### src/rtl/qs_pkg.sv
// Shared types for the quicksort bank scoreboard and the sorted-stream unloader.
package qs_pkg;

  localparam int W  = 8;  // data width
  localparam int N  = 8;  // entries per bank
  localparam int NB = 4;  // number of banks

  typedef logic [W-1:0]          w_t;
  typedef logic [$clog2(N)-1:0]  addr_t;
  typedef logic [$clog2(NB)-1:0] bank_id_t;

  typedef enum logic [2:0] {
    BANK_IDLE,
    BANK_LOADING,
    BANK_READY,
    BANK_SORTING,
    BANK_SORTED,
    BANK_UNLOADING
  } bank_status_e;

  typedef struct packed {
    bank_status_e status;
    addr_t        n;
    logic         err;
  } bank_state_t;

  typedef struct packed {
    logic sop;
    logic eop;
    logic err;
    w_t   dat;
  } beat_t;

  function automatic bank_id_t bank_id_inc(input bank_id_t id);
    return (id == bank_id_t'(NB - 1)) ? '0 : id + 1'b1;
  endfunction

endpackage

### src/rtl/qs_deq_buf.sv
// Valid/ready output FIFO of OUT_DEPTH beats; the registered output stage counts
// as one entry, the remaining OUT_DEPTH-1 live in a circular buffer behind it.
module qs_deq_buf
  import qs_pkg::*;
#(
  parameter int OUT_DEPTH = 4
) (
  input  logic  clk,
  input  logic  rst,
  input  logic  in_vld,
  input  beat_t in_beat,
  output logic  in_rdy,
  output logic  out_vld_r,
  output logic  out_sop_r,
  output logic  out_eop_r,
  output logic  out_err_r,
  output w_t    out_dat_r,
  input  logic  out_rdy
);

  localparam int MEM_D = OUT_DEPTH - 1;
  localparam int PW    = (MEM_D > 1) ? $clog2(MEM_D) : 1;
  localparam int CW    = $clog2(OUT_DEPTH + 1);

  beat_t         mem [MEM_D];
  logic [PW-1:0] wr_ptr, rd_ptr;
  logic [CW-1:0] cnt;
  logic          pop, load_out, mem_empty, take_mem, take_in, mem_wr;
  beat_t         head;

  function automatic logic [PW-1:0] ptr_inc(input logic [PW-1:0] p);
    return (p == PW'(MEM_D - 1)) ? '0 : p + 1'b1;
  endfunction

  assign pop       = out_vld_r & out_rdy;
  assign load_out  = ~out_vld_r | pop;
  assign mem_empty = (cnt == '0);
  assign take_mem  = load_out & ~mem_empty;
  // An empty buffer lets incoming beats bypass straight into the output stage.
  assign take_in   = load_out & mem_empty & in_vld;
  assign mem_wr    = in_vld & ~take_in;
  assign in_rdy    = (cnt != CW'(MEM_D)) | load_out;
  assign head      = mem_empty ? in_beat : mem[rd_ptr];

  always_ff @(posedge clk or posedge rst) begin
    if (rst) begin
      out_vld_r <= 1'b0;
      out_sop_r <= 1'b0;
      out_eop_r <= 1'b0;
      out_err_r <= 1'b0;
      cnt       <= '0;
      wr_ptr    <= '0;
      rd_ptr    <= '0;
    end else begin
      if (load_out) begin
        out_vld_r <= ~mem_empty | in_vld;
        if (take_mem | take_in) begin
          out_sop_r <= head.sop;
          out_eop_r <= head.eop;
          out_err_r <= head.err;
        end
      end
      if (mem_wr)   wr_ptr <= ptr_inc(wr_ptr);
      if (take_mem) rd_ptr <= ptr_inc(rd_ptr);
      cnt <= cnt + CW'(mem_wr) - CW'(take_mem);
    end
  end

  always_ff @(posedge clk) begin
    if (mem_wr)                mem[wr_ptr] <= in_beat;
    if (take_mem | take_in)    out_dat_r   <= head.dat;
  end

endmodule

### src/rtl/qs_deq.sv
// Unloads a SORTED bank as a sop/eop framed stream with credit-based read issue.
// Optional QS_DEQ_ERR_EN adds out_err_r carrying the bank's latched err flag.
module qs_deq
  import qs_pkg::*;
#(
  parameter int OUT_DEPTH = 4
) (
  input  logic        clk,
  input  logic        rst,
  output bank_id_t    bank_idx_r,
  input  bank_state_t bank_in,
  output logic        bank_out_vld,
  output bank_state_t bank_out,
  output logic        rd_en_r,
  output addr_t       rd_addr_r,
  input  w_t          rd_data,
  output logic        out_vld_r,
  output logic        out_sop_r,
  output logic        out_eop_r,
  output w_t          out_dat_r,
  input  logic        out_rdy
`ifdef QS_DEQ_ERR_EN
  ,
  output logic        out_err_r
`endif
);

  typedef enum logic [1:0] {IDLE, UNLOAD, DRAIN} state_e;

  localparam int CRW = $clog2(OUT_DEPTH + 1);

  state_e         state, state_n;
  logic [CRW-1:0] credits;
  addr_t          next_addr, n_lat, issue_addr, n_src;
  logic           err_lat, issue, latch, advance, pop, eop_pop, can_issue;
  logic           rd_sop_r, rd_eop_r;
  logic           vld_p1, sop_p1, eop_p1;
  beat_t          push_beat;
  logic           buf_rdy, buf_err, unused_sink;

  assign pop       = out_vld_r & out_rdy;
  assign eop_pop   = pop & out_eop_r;
  // Credits count free buffer slots net of reads still in flight; a pop this
  // cycle frees a slot in time for a read issued in the same cycle.
  assign can_issue = (credits != '0) | pop;
  assign n_src     = latch ? bank_in.n : n_lat;

  always_comb begin
    state_n      = state;
    issue        = 1'b0;
    issue_addr   = next_addr;
    latch        = 1'b0;
    advance      = 1'b0;
    bank_out     = bank_in;
    bank_out_vld = 1'b0;
    if (!rst) begin
      case (state)
        IDLE: begin
          if (bank_in.status == BANK_SORTED) begin
            bank_out_vld    = 1'b1;
            bank_out.status = BANK_UNLOADING;
            issue           = 1'b1;
            issue_addr      = '0;
            latch           = 1'b1;
            state_n         = UNLOAD;
          end
        end
        UNLOAD: begin
          if (n_lat == '0) begin
            state_n = DRAIN;
          end else if (can_issue) begin
            issue = 1'b1;
            if (next_addr == n_lat) state_n = DRAIN;
          end
        end
        DRAIN: begin
          if (eop_pop) begin
            bank_out_vld    = 1'b1;
            bank_out.status = BANK_IDLE;
            advance         = 1'b1;
            state_n         = IDLE;
          end
        end
        default: state_n = IDLE;
      endcase
    end
  end

  // p0: read issue and control state
  always_ff @(posedge clk or posedge rst) begin
    if (rst) begin
      state      <= IDLE;
      bank_idx_r <= '0;
      credits    <= CRW'(OUT_DEPTH);
      next_addr  <= '0;
      n_lat      <= '0;
      err_lat    <= 1'b0;
      rd_en_r    <= 1'b0;
      rd_addr_r  <= '0;
      vld_p1     <= 1'b0;
    end else begin
      state   <= state_n;
      credits <= credits - CRW'(issue) + CRW'(pop);
      rd_en_r <= issue;
      vld_p1  <= rd_en_r;
      if (advance) bank_idx_r <= bank_id_inc(bank_idx_r);
      if (issue) begin
        rd_addr_r <= issue_addr;
        next_addr <= issue_addr + 1'b1;
      end
      if (latch) begin
        n_lat <= bank_in.n;
`ifdef QS_DEQ_ERR_EN
        err_lat <= bank_in.err;
`else
        err_lat <= 1'b0;
`endif
      end
    end
  end

  // p1: framing flags travel with the read so they line up with rd_data
  always_ff @(posedge clk) begin
    if (issue) begin
      rd_sop_r <= (issue_addr == '0);
      rd_eop_r <= (issue_addr == n_src);
    end
    sop_p1 <= rd_sop_r;
    eop_p1 <= rd_eop_r;
  end

  assign push_beat = {sop_p1, eop_p1, err_lat, rd_data};

  qs_deq_buf #(.OUT_DEPTH(OUT_DEPTH)) u_buf (
    .clk       (clk),
    .rst       (rst),
    .in_vld    (vld_p1),
    .in_beat   (push_beat),
    .in_rdy    (buf_rdy),
    .out_vld_r (out_vld_r),
    .out_sop_r (out_sop_r),
    .out_eop_r (out_eop_r),
    .out_err_r (buf_err),
    .out_dat_r (out_dat_r),
    .out_rdy   (out_rdy)
  );

`ifdef QS_DEQ_ERR_EN
  assign out_err_r   = buf_err;
  assign unused_sink = buf_rdy;
`else
  assign unused_sink = ^{buf_rdy, buf_err};
`endif

endmodule

### config.mk
export PLATFORM = ihp-sg13g2
export DESIGN_NAME = qs_deq
export DESIGN_NICKNAME = d
export VERILOG_FILES = /design/src/rtl/qs_pkg.sv /design/src/rtl/qs_deq_buf.sv /design/src/rtl/qs_deq.sv
export SDC_FILE = /design/constraint.sdc
export NUM_CORES = 1
export LEC_CHECK = 0
export ABC_AREA = 1
export BUFFER_PORTS_ARGS = -buffer_cell sg13g2_buf_2
export CORE_MARGIN = 20
export CORE_UTILIZATION = 34
export DETAILED_ROUTE_END_ITERATION = 6
export GPL_ROUTABILITY_DRIVEN = 0
export MAX_ROUTING_LAYER = Metal4
export PLACE_DENSITY = 0.57
export REMOVE_ABC_BUFFERS = 1
export SYNTH_ARGS = -nofsm -noshare
export SYNTH_HDL_FRONTEND = slang
export SYNTH_SLANG_ARGS = --single-unit
export TNS_END_PERCENT = 20
### constraint.sdc
create_clock -name clk -period 3.8 [get_ports clk]
set_clock_uncertainty 0.2 [all_clocks]
set_input_delay 0.19 -clock clk [delete_from_list [all_inputs] [get_ports clk]]
set_output_delay 0.19 -clock clk [all_outputs]
set_load 0.01 [all_outputs]
==> reports/results.tsv, run 1 <==
metric	value	unit
status	complete, but fails checks	
failing checks	max-fanout violations	
Mean Syn Cell Area	16.5	sq um
min cycle time layout	1710	ps
max_slew headroom	0.884	
R2R depth	11	
initial antenna violation count	0	
Synth cell types	29	
Max Freq	0.584	GHz
count of pins over their slew limit	0	
Finished Cell Area	7260	sq um
CTS Buffer Depth	2	
tapcell count	0	
IO buf count	40	
Crit path required time	3410	ps
final period utilization	0.450	
Die Width	172	um
WS Path Type	in2out	
crit end category	output port	
Post-Syn Area	5940	sq um
worst reg2reg setup slack	2090	ps
synthesis-stage register bit count	70	
Die Y	172	um
CTS root buf	buf_4	
Synth area leader	dfrbpq_1	
part of the power in combinational logic	0.254	
clock network power share	0.189	
reg-to-reg endpoint	u_buf.mem[1][6]	
Sw Pwr	0.000739	W
number of global-route vias before repair	2670	
placed instance count	444	
Detailed Route WL	10100	um
largest net degree at the start of global routing	17	
CTS Sinks	70	
switching share of power	0.260	
max-fanout violation count	1	
cts repair resizes	0	
Crit Path Max Fanout	8	
number of nets still failing antenna checks after routing	0	
core box area	17000	sq um
top cells by area, synth	dfrbpq_1 (58%), o21ai_1 (7.0%), nand2_1 (6.2%)	
Synth-to-Final Area Change	22.2	%
# diodes	0	
sequential power share	0.557	
RSZ-0062 raised after global routing	false	
Syn Inst Count	360	
ys flop type	dfrbpq_1	
die area	29700	sq um
I/O pins	43	
detailed-route DRC error count	0	
drt pass-1 iters	4	
H-tree depth	4	
Final #Nets	494	
HP Class	reg2reg	
Site Rows	34	
Worst Setup EP	bank_out[6]	
Vias/cell	5.26	
GRT Resource Usage Total	0.0683	
Max rail drop VDD	4650	uV
Yosys top cell area share	0.577	
share of layout cells above drive strength 1	0.149	
Initial DRC Count	81	
worst setup path start	rst	
routed len/inst	20.9	um
final setup fails	0	
register area share after synthesis	0.577	
max-cap viol count	0	
Yosys Warn Count	1	
Initial Util	0.350	
Num CTS Buffers	17	
most common cell in the netlist	dfrbpq_1	
power density over the cells	392	nW/um^2
CP startpoint kind	input pin	
final core utilization	0.428	
global-route wire length before repair	16100	um
placed cell area	6600	sq um
HPWL Detailed	7650	um
TritonCTS clock tree	built	
Crit path arrival time	1320	ps
Worst Max-Slew Pin Slew	292	ps
setup TNS	0	ps
Cell Int Power	0.00210	W
Post-synth top cells	dfrbpq_1 (70), nand2_1 (51), inv_1 (50)	
Clk pin slew, worst setup/hold paths	40	ps
r2r startpoint	u_buf.cnt[1]	
final hold violations	0	
final std cells w/o fill	484	
vias	2545	
LEAKAGE	640	nW
gr ovfl total	0	
Skew-Pair Late Insertion Delay	330	ps
## cell families after synthesis
group / Yosys count / share of synthesized area
simple gates: 106 / 0.147
compound gates: 98 / 0.164
buf+inv: 72 / 0.0773
flops: 70 / 0.577
xor+xnor: 11 / 0.0269
mux: 2 / 0.00611
other cells: 1 / 0.00122
## how the worst min path moves through the flow
stage                        start      to  slack [ps]  cells after the start
after global placement    rd_sop_r  sop_p1          -4                      0
final                     rd_eop_r  eop_p1           8                      0
after detailed placement   rd_en_r  vld_p1          -1                      0
after global routing      rd_eop_r  eop_p1          20                      0
after floorplan           rd_eop_r  eop_p1          -7                      0
after CTS                  rd_en_r  vld_p1          10                      0
## routing by layer
layer,up-vias,routed length (um),GRT usage
Metal1,1427,-,-
Metal2,1093,5400,0.119
Metal3,25,4590,0.0819
Metal4,0,137,0
Metal5,-,0,-
## what timing repair did
| item | in CTS | in global routing |
|---|---|---|
| setup buffers | 0 | 0 |
| hold buffers | 13 | 0 |
| endpoints found under the hold margin | 40 | 0 |
## state kept, by name, indices dropped and copies added (netlist names), 2 cells and up
register	cells
u_buf.out_dat_r	8
u_buf.cnt	3
u_buf.mem	30
n_lat	3
bank_idx_r	2
u_buf.wr_ptr	2
credits	3
next_addr	3
u_buf.rd_ptr	2
rd_addr_r	3
state	2
## through the flow
| stage | power (W) | setup slack, ps | hold slack [ps] |
|---|---|---|---|
| 5_1_grt | 0.00301 | 1950 | 19.7 |
| 2_1_floorplan | 0.00206 | 2130 | -6.98 |
| 4_1_cts | 0.00287 | 2060 | 10.9 |
| 3_3_place_gp | 0.00230 | 2140 | -4.08 |
| 6_report | 0.00284 | 2090 | 7.61 |
| 3_5_place_dp | 0.00232 | 2090 | -1.22 |
## cell type report
type / count / area (sq um)
fill: 1061 / 9710
sequential: 70 / 3430
multi-input combinational: 217 / 2050
timing repair buffer: 75 / 735
clock buffer: 17 / 392
tie: 42 / 305
inverter: 53 / 298
clock inverter: 10 / 54.4
## worst max-delay path, stage by stage
cell	delay (ps)
dlygate4sd3_1	360
buf_2	90
inv_2	40
buf_1	180
nand4_1	230
inv_1	110
nor2_1	50
buf_2	80
## power by group through the flow
stage | Sequential, W | Clock [W] | Combinational, W
after floorplan | 0.00158 | 0 | 0.000478
after global placement | 0.00159 | 0 | 0.000710
after detailed placement | 0.00160 | 0 | 0.000722
after CTS | 0.00159 | 0.000549 | 0.000733
after global routing | 0.00161 | 0.000579 | 0.000818
final | 0.00158 | 0.000538 | 0.000722
## cell usage in the layout (no fill, tap or decap)
cell / netlist / routed
xnor2_1: 8 / 8
nor3_1: 4 / 4
buf_2: 0 / 40
a221oi_1: 1 / 1
inv_4: 1 / 1
a21o_1: 12 / 12
a22oi_1: 21 / 21
xor2_1: 3 / 3
dlygate4sd3_1: 0 / 13
dfrbpq_1: 70 / 70
inv_2: 2 / 2
nor2_2: 3 / 3
buf_8: 1 / 16
nor2b_2: 2 / 2
mux2_1: 2 / 2
nand4_1: 1 / 1
tiehi: 1 / 42
nand2b_1: 1 / 1
nor2b_1: 5 / 5
buf_1: 17 / 22
a21oi_1: 18 / 18
nand3_1: 9 / 9
nand2_1: 51 / 51
nor3_2: 2 / 2
buf_4: 1 / 1
nor2_1: 20 / 20
inv_1: 50 / 60
o21ai_1: 46 / 46
nand2_2: 5 / 5
and2_1: 2 / 2
nand3b_1: 1 / 1
(Power assumes the default switching activity.)
==> run 2, diff against run 1 <==
- clock period: 3.8 -> 1.6 ns (I/O delays scaled with it)
==> run 2 against run 1 <==
Compared with the run above:
- the flow still finishes with violations (max-fanout violations)
- non-clock buffer count increased by 11
- routed wire length decreased by 0.14%
- clock power increased by 140%
- sequential cell count unchanged
- die area unchanged
- register-to-register slack got worse by 1900 ps
- highest routed layer unchanged
- sequential share of layout area decreased by 0.93 points
- utilization increased by 0.86 points
- largest cell class unchanged
- critical path depth increased by 1
- via count increased by 3.9%
- final cell count increased by 2.3%
==> reports/results.tsv, run 2 (same netlist as run 1, synthesis figures left out) <==
metric	value	unit
Crit path max-delay family	simple AND/OR/NAND/NOR gates	
routed len/inst	20.4	um
crit path cell chain	nor2b_2, inv_1, nand2_1, nand2_1, inv_2, nand3_1, buf_4, buf_1, o21ai_1	
worst setup margin	146	ps
Die Y	172	um
Skew-Pair Late Insertion Delay	340	ps
CP most frequent cell	nand2_1	
HP Class	reg2reg	
core box area	17000	sq um
dpl ws	60.4	ps
Num CTS Buffers	17	
R2R depth	9	
final setup fails	0	
RSZ-0062 raised after global routing	false	
TritonCTS clock tree	built	
status	complete, but fails checks	
HPWL Detailed	7320	um
tapcell count	0	
failing checks	max-fanout violations	
share of layout cells above drive strength 1	0.156	
I/O pins	43	
Largest register FFs	30	
power density over the cells	914	nW/um^2
Die Width	172	um
drt pass-1 iters	4	
Crit Path Max Fanout	8	
Worst Hold End	sop_p1	
WS Path Type	reg2reg	
Clk pin slew, worst setup/hold paths	30	ps
Vias/cell	5.34	
Initial Util	0.350	
global-route wire length before repair	16900	um
max_slew headroom	0.901	
Final #Nets	505	
r2r startpoint	u_buf.out_vld_r	
Crit path arrival time	1460	ps
slowest stage delay, CP	210	ps
worst reg2reg setup slack	150	ps
wl on Metal2	5390	um
Detailed Route WL	10100	um
IO buf count	40	
Initial DRC Count	105	
most common cell after layout, fill and taps aside	dfrbpq_1	
hold path start	rd_sop_r	
Site Rows	34	
top flop regs	u_buf.mem (30), u_buf.out_dat_r (8)	
CTS Sinks	70	
crit end category	flip-flop	
crit path max-delay cell type	dfrbpq_1	
max-fanout violation count	1	
die area	29700	sq um
highest-count cells in the layout ignoring fill and taps	dfrbpq_1 (70), inv_1 (60), nand2_1 (51)	
Worst Max-Slew Pin Slew	247	ps
vias	2645	
final hold violations	0	
setup TNS	0	ps
final period utilization	0.909	
Finished Cell Area	7400	sq um
min cycle time layout	1450	ps
max-cap viol count	0	
reg-to-reg endpoint	u_buf.mem[0][6]	
DR WL Metal3	4620	um
Max Freq	0.688	GHz
placed cell area	6630	sq um
largest net degree at the start of global routing	17	
DR WL Metal4	104	um
Top Metal Used	Metal4	
# diodes	0	
gr ovfl total	0	
GRT Resource Usage Total	0.0699	
detailed-route DRC error count	0	
CP startpoint kind	flip-flop	
number of nets still failing antenna checks after routing	0	
CTS root buf	buf_4	
Max rail drop VDD	7810	uV
count of pins over their slew limit	0	
Synth-to-Final Area Change	24.6	%
initial antenna violation count	0	
Worst Hold Depth	0	
H-tree depth	4	
LEAKAGE	634	nW
number of global-route vias before repair	2940	
Crit path required time	1610	ps
Buf+Inv Stages, Crit Path	4	
CTS Buffer Depth	2	
Biggest register	u_buf.mem	
[run 2: metal layers]
layer	vias up	global-route usage
Metal5	-	-
Metal4	0	0
Metal3	21	0.0868
Metal1	1450	-
Metal2	1174	0.118
[run 2: layout make-up]
type / count / area, sq um
flip-flops and latches: 70 / 3430
tie cells: 42 / 305
repair buffers: 86 / 876
inverters: 53 / 298
clock buffers: 17 / 392
clock inverters: 10 / 54.4
fillers: 1040 / 9560
multi-input cells: 217 / 2050
[run 2: report_power, final]
group          switching, W  internal [W]  total [W]
clock network      0.000497      0.000772    0.00127
registers          0.000285       0.00348    0.00376
logic              0.000965      0.000771    0.00174
[run 2: worst max-delay path by stage]
stage,startpoint,to,slack (ps),cells after the start
floorplan,rst,credits[2],40,10
global placement,u_buf.out_vld_r,u_buf.mem[2][9],100,9
detailed placement,u_buf.out_vld_r,u_buf.mem[2][9],60,9
CTS,state[1],rd_eop_r,20,6
global route,u_buf.out_vld_r,bank_out[5],3,6
finish,u_buf.out_vld_r,u_buf.mem[0][6],150,9
[run 2: what timing repair did]
item / in CTS / in global routing
endpoints found under the hold margin: 48 / 0
setup endpoints to repair: 0 / 13
hold buffers: 18 / 0
resized for setup: 0 / 6
setup buffers: 0 / 3
[run 2: worst register-to-register path, stage delays in order (launching register included)]
cell	delay [ps]
dfrbpq_1	210
nor2b_2	170
inv_1	60
nand2_1	40
nand2_1	80
inv_2	70
nand3_1	140
buf_4	140
buf_1	120
o21ai_1	90
[run 2: per-stage QoR]
| step | hold slack (ps) | power, W | instances | util |
|---|---|---|---|---|
| 6_report | 10.2 | 0.00677 | 495 | 0.436 |
| 5_1_grt | 21.6 | 0.00720 | 495 | 0.436 |
| 4_1_cts | 12.2 | 0.00683 | 492 | 0.434 |
| 3_5_place_dp | -40.0 | 0.00550 | 447 | 0.391 |
| 3_3_place_gp | -40.0 | 0.00546 | 447 | 0.391 |
| 2_1_floorplan | -40.0 | 0.00490 | 382 | - |
==> run 3, diff against run 2 <==
- BUFFER_PORTS_ARGS: -buffer_cell sg13g2_buf_2 -> default
- DONT_BUFFER_PORTS: default -> 1
- PLACE_DENSITY: 0.57 -> 0.55
==> run 3 against run 2 <==
Compared with the run above:
- the run still ends with max-fanout violations unresolved
- final cell count fell by 6.7%
- count of clock-buffer cells in the layout unchanged
- sequential share of layout area rose by 1.7 points
- sequential cell count did not move
- first-iteration DRC count down 24%
- global-route usage down 0.061 points
- critical path type unchanged
- largest power group unchanged
==> reports/results.tsv, run 3 (same netlist as run 1, synthesis figures left out) <==
metric	value	unit
global-route wire length before repair	16500	um
CP startpoint kind	flip-flop	
Crit Path Max Fanout	6	
crit end category	flip-flop	
Final Power	0.00672	W
Max Freq	0.660	GHz
Max rail drop VDD	11900	uV
GRT Resource Usage Total	0.0693	
HPWL Detailed	7410	um
vias	2513	
status	complete, but fails checks	
H-tree depth	4	
most common cell after layout, fill and taps aside	dfrbpq_1	
drt pass-1 iters	4	
HP Class	reg2reg	
share of layout cells above drive strength 1	0.0866	
slowest stage delay, CP	390	ps
IO buf count	0	
WS Path Type	reg2reg	
min cycle time layout	1510	ps
highest-count cells in the layout ignoring fill and taps	dfrbpq_1 (70), inv_1 (59), nand2_1 (51)	
Die Y	172	um
max_slew headroom	0.852	
CTS Buffer Depth	2	
# diodes	0	
Detailed Route WL	10200	um
die area	29700	sq um
TritonCTS clock tree	built	
largest net degree at the start of global routing	17	
Biggest register	u_buf.mem	
crit path cell chain	nor2_2, nand3_1, buf_2, dlygate4sd3_1, a21oi_1, nand3_1, o21ai_1	
Clk pin slew, worst setup/hold paths	30	ps
worst setup margin	85.5	ps
Initial Util	0.350	
Synth-to-Final Area Change	20.3	%
Final #Nets	472	
final setup fails	0	
core box area	17000	sq um
CP most frequent cell	nand3_1	
Initial DRC Count	80	
CTS Sinks	70	
final period utilization	0.947	
RSZ-0062 raised after global routing	true	
final hold violations	0	
Buf+Inv Stages, Crit Path	2	
number of global-route vias before repair	2662	
gr ovfl total	0	
Num CTS Buffers	17	
Crit path max-delay family	buffers and inverters	
failing checks	max-fanout violations	
Crit path required time	1600	ps
dpl ws	134	ps
detailed-route DRC error count	0	
number of nets still failing antenna checks after routing	0	
max-fanout violation count	1	
Site Rows	34	
power density over the cells	940	nW/um^2
CTS root buf	buf_4	
Skew-Pair Late Insertion Delay	330	ps
Vias/cell	5.44	
initial antenna violation count	0	
count of pins over their slew limit	0	
crit path max-delay cell type	dlygate4sd3_1	
tapcell count	0	
Largest register FFs	30	
Crit path arrival time	1520	ps
max-cap viol count	0	
Die Width	172	um
LEAKAGE	647	nW
routed len/inst	22.0	um
I/O pins	43	
Worst Max-Slew Pin Slew	370	ps
top flop regs	u_buf.mem (30), u_buf.out_dat_r (8)	
run 3: cell types whose count changed in the layout (fill, tap and decap cells not counted), sizes merged:
| cell | change |
|---|---|
| buf | -39 |
| dlygate4sd3 | +7 |
| dlygate4sd2 | -1 |
run 3: report_power, final:
group          switching [W]  internal, W
clock network       0.000495     0.000772
registers           0.000346      0.00348
logic               0.000893     0.000734
run 3: timing repair:
item / in CTS / in global routing
setup buffers: 0 / 2
hold buffers: 24 / 0
endpoints found under the hold margin: 62 / 0
gates resized for setup: 0 / 3
setup endpoints to repair: 0 / 6
run 3: layout make-up:
type	count	area [sq um]
Clock buffer	17	392
Timing Repair Buffer	53	621
Inverter	53	299
Multi-Input combinational cell	217	2050
Sequential cell	70	3430
Fill cell	1060	9820
Clock inverter	10	54.4
Tie cell	42	305
run 3: layer usage:
layer,routed length (um),GRT usage,vias up
Metal1,-,-,1384
Metal2,5680,0.129,1098
Metal3,4370,0.0766,31
Metal4,104,0,0
Metal5,0,-,-
run 3: final timing paths:
kind	start	to	slack, ps	cells past startpoint
worst max-delay path	state[0]	rd_eop_r	90	7
worst min-delay path	rd_eop_r	eop_p1	10	0
worst max register to register	state[0]	rd_eop_r	90	7
worst min register to register	rd_eop_r	eop_p1	10	0
max in group asynchronous	rst	credits[1]	570	4
min in group asynchronous	rst	rd_en_r	130	2
run 3: stage by stage:
step / std cells / hold slack [ps] / setup TNS [ps] / util / cell area (sq um)
2_1_floorplan: 382 / -40.0 / 0 / - / 6080
3_3_place_gp: 409 / -40.0 / 0 / 0.371 / 6290
3_5_place_dp: 409 / -40.0 / 0 / 0.371 / 6290
4_1_cts: 460 / 17.7 / 0 / 0.420 / 7130
5_1_grt: 462 / 25.8 / -7.97 / 0.421 / 7150
6_report: 462 / 10.7 / 0 / 0.421 / 7150
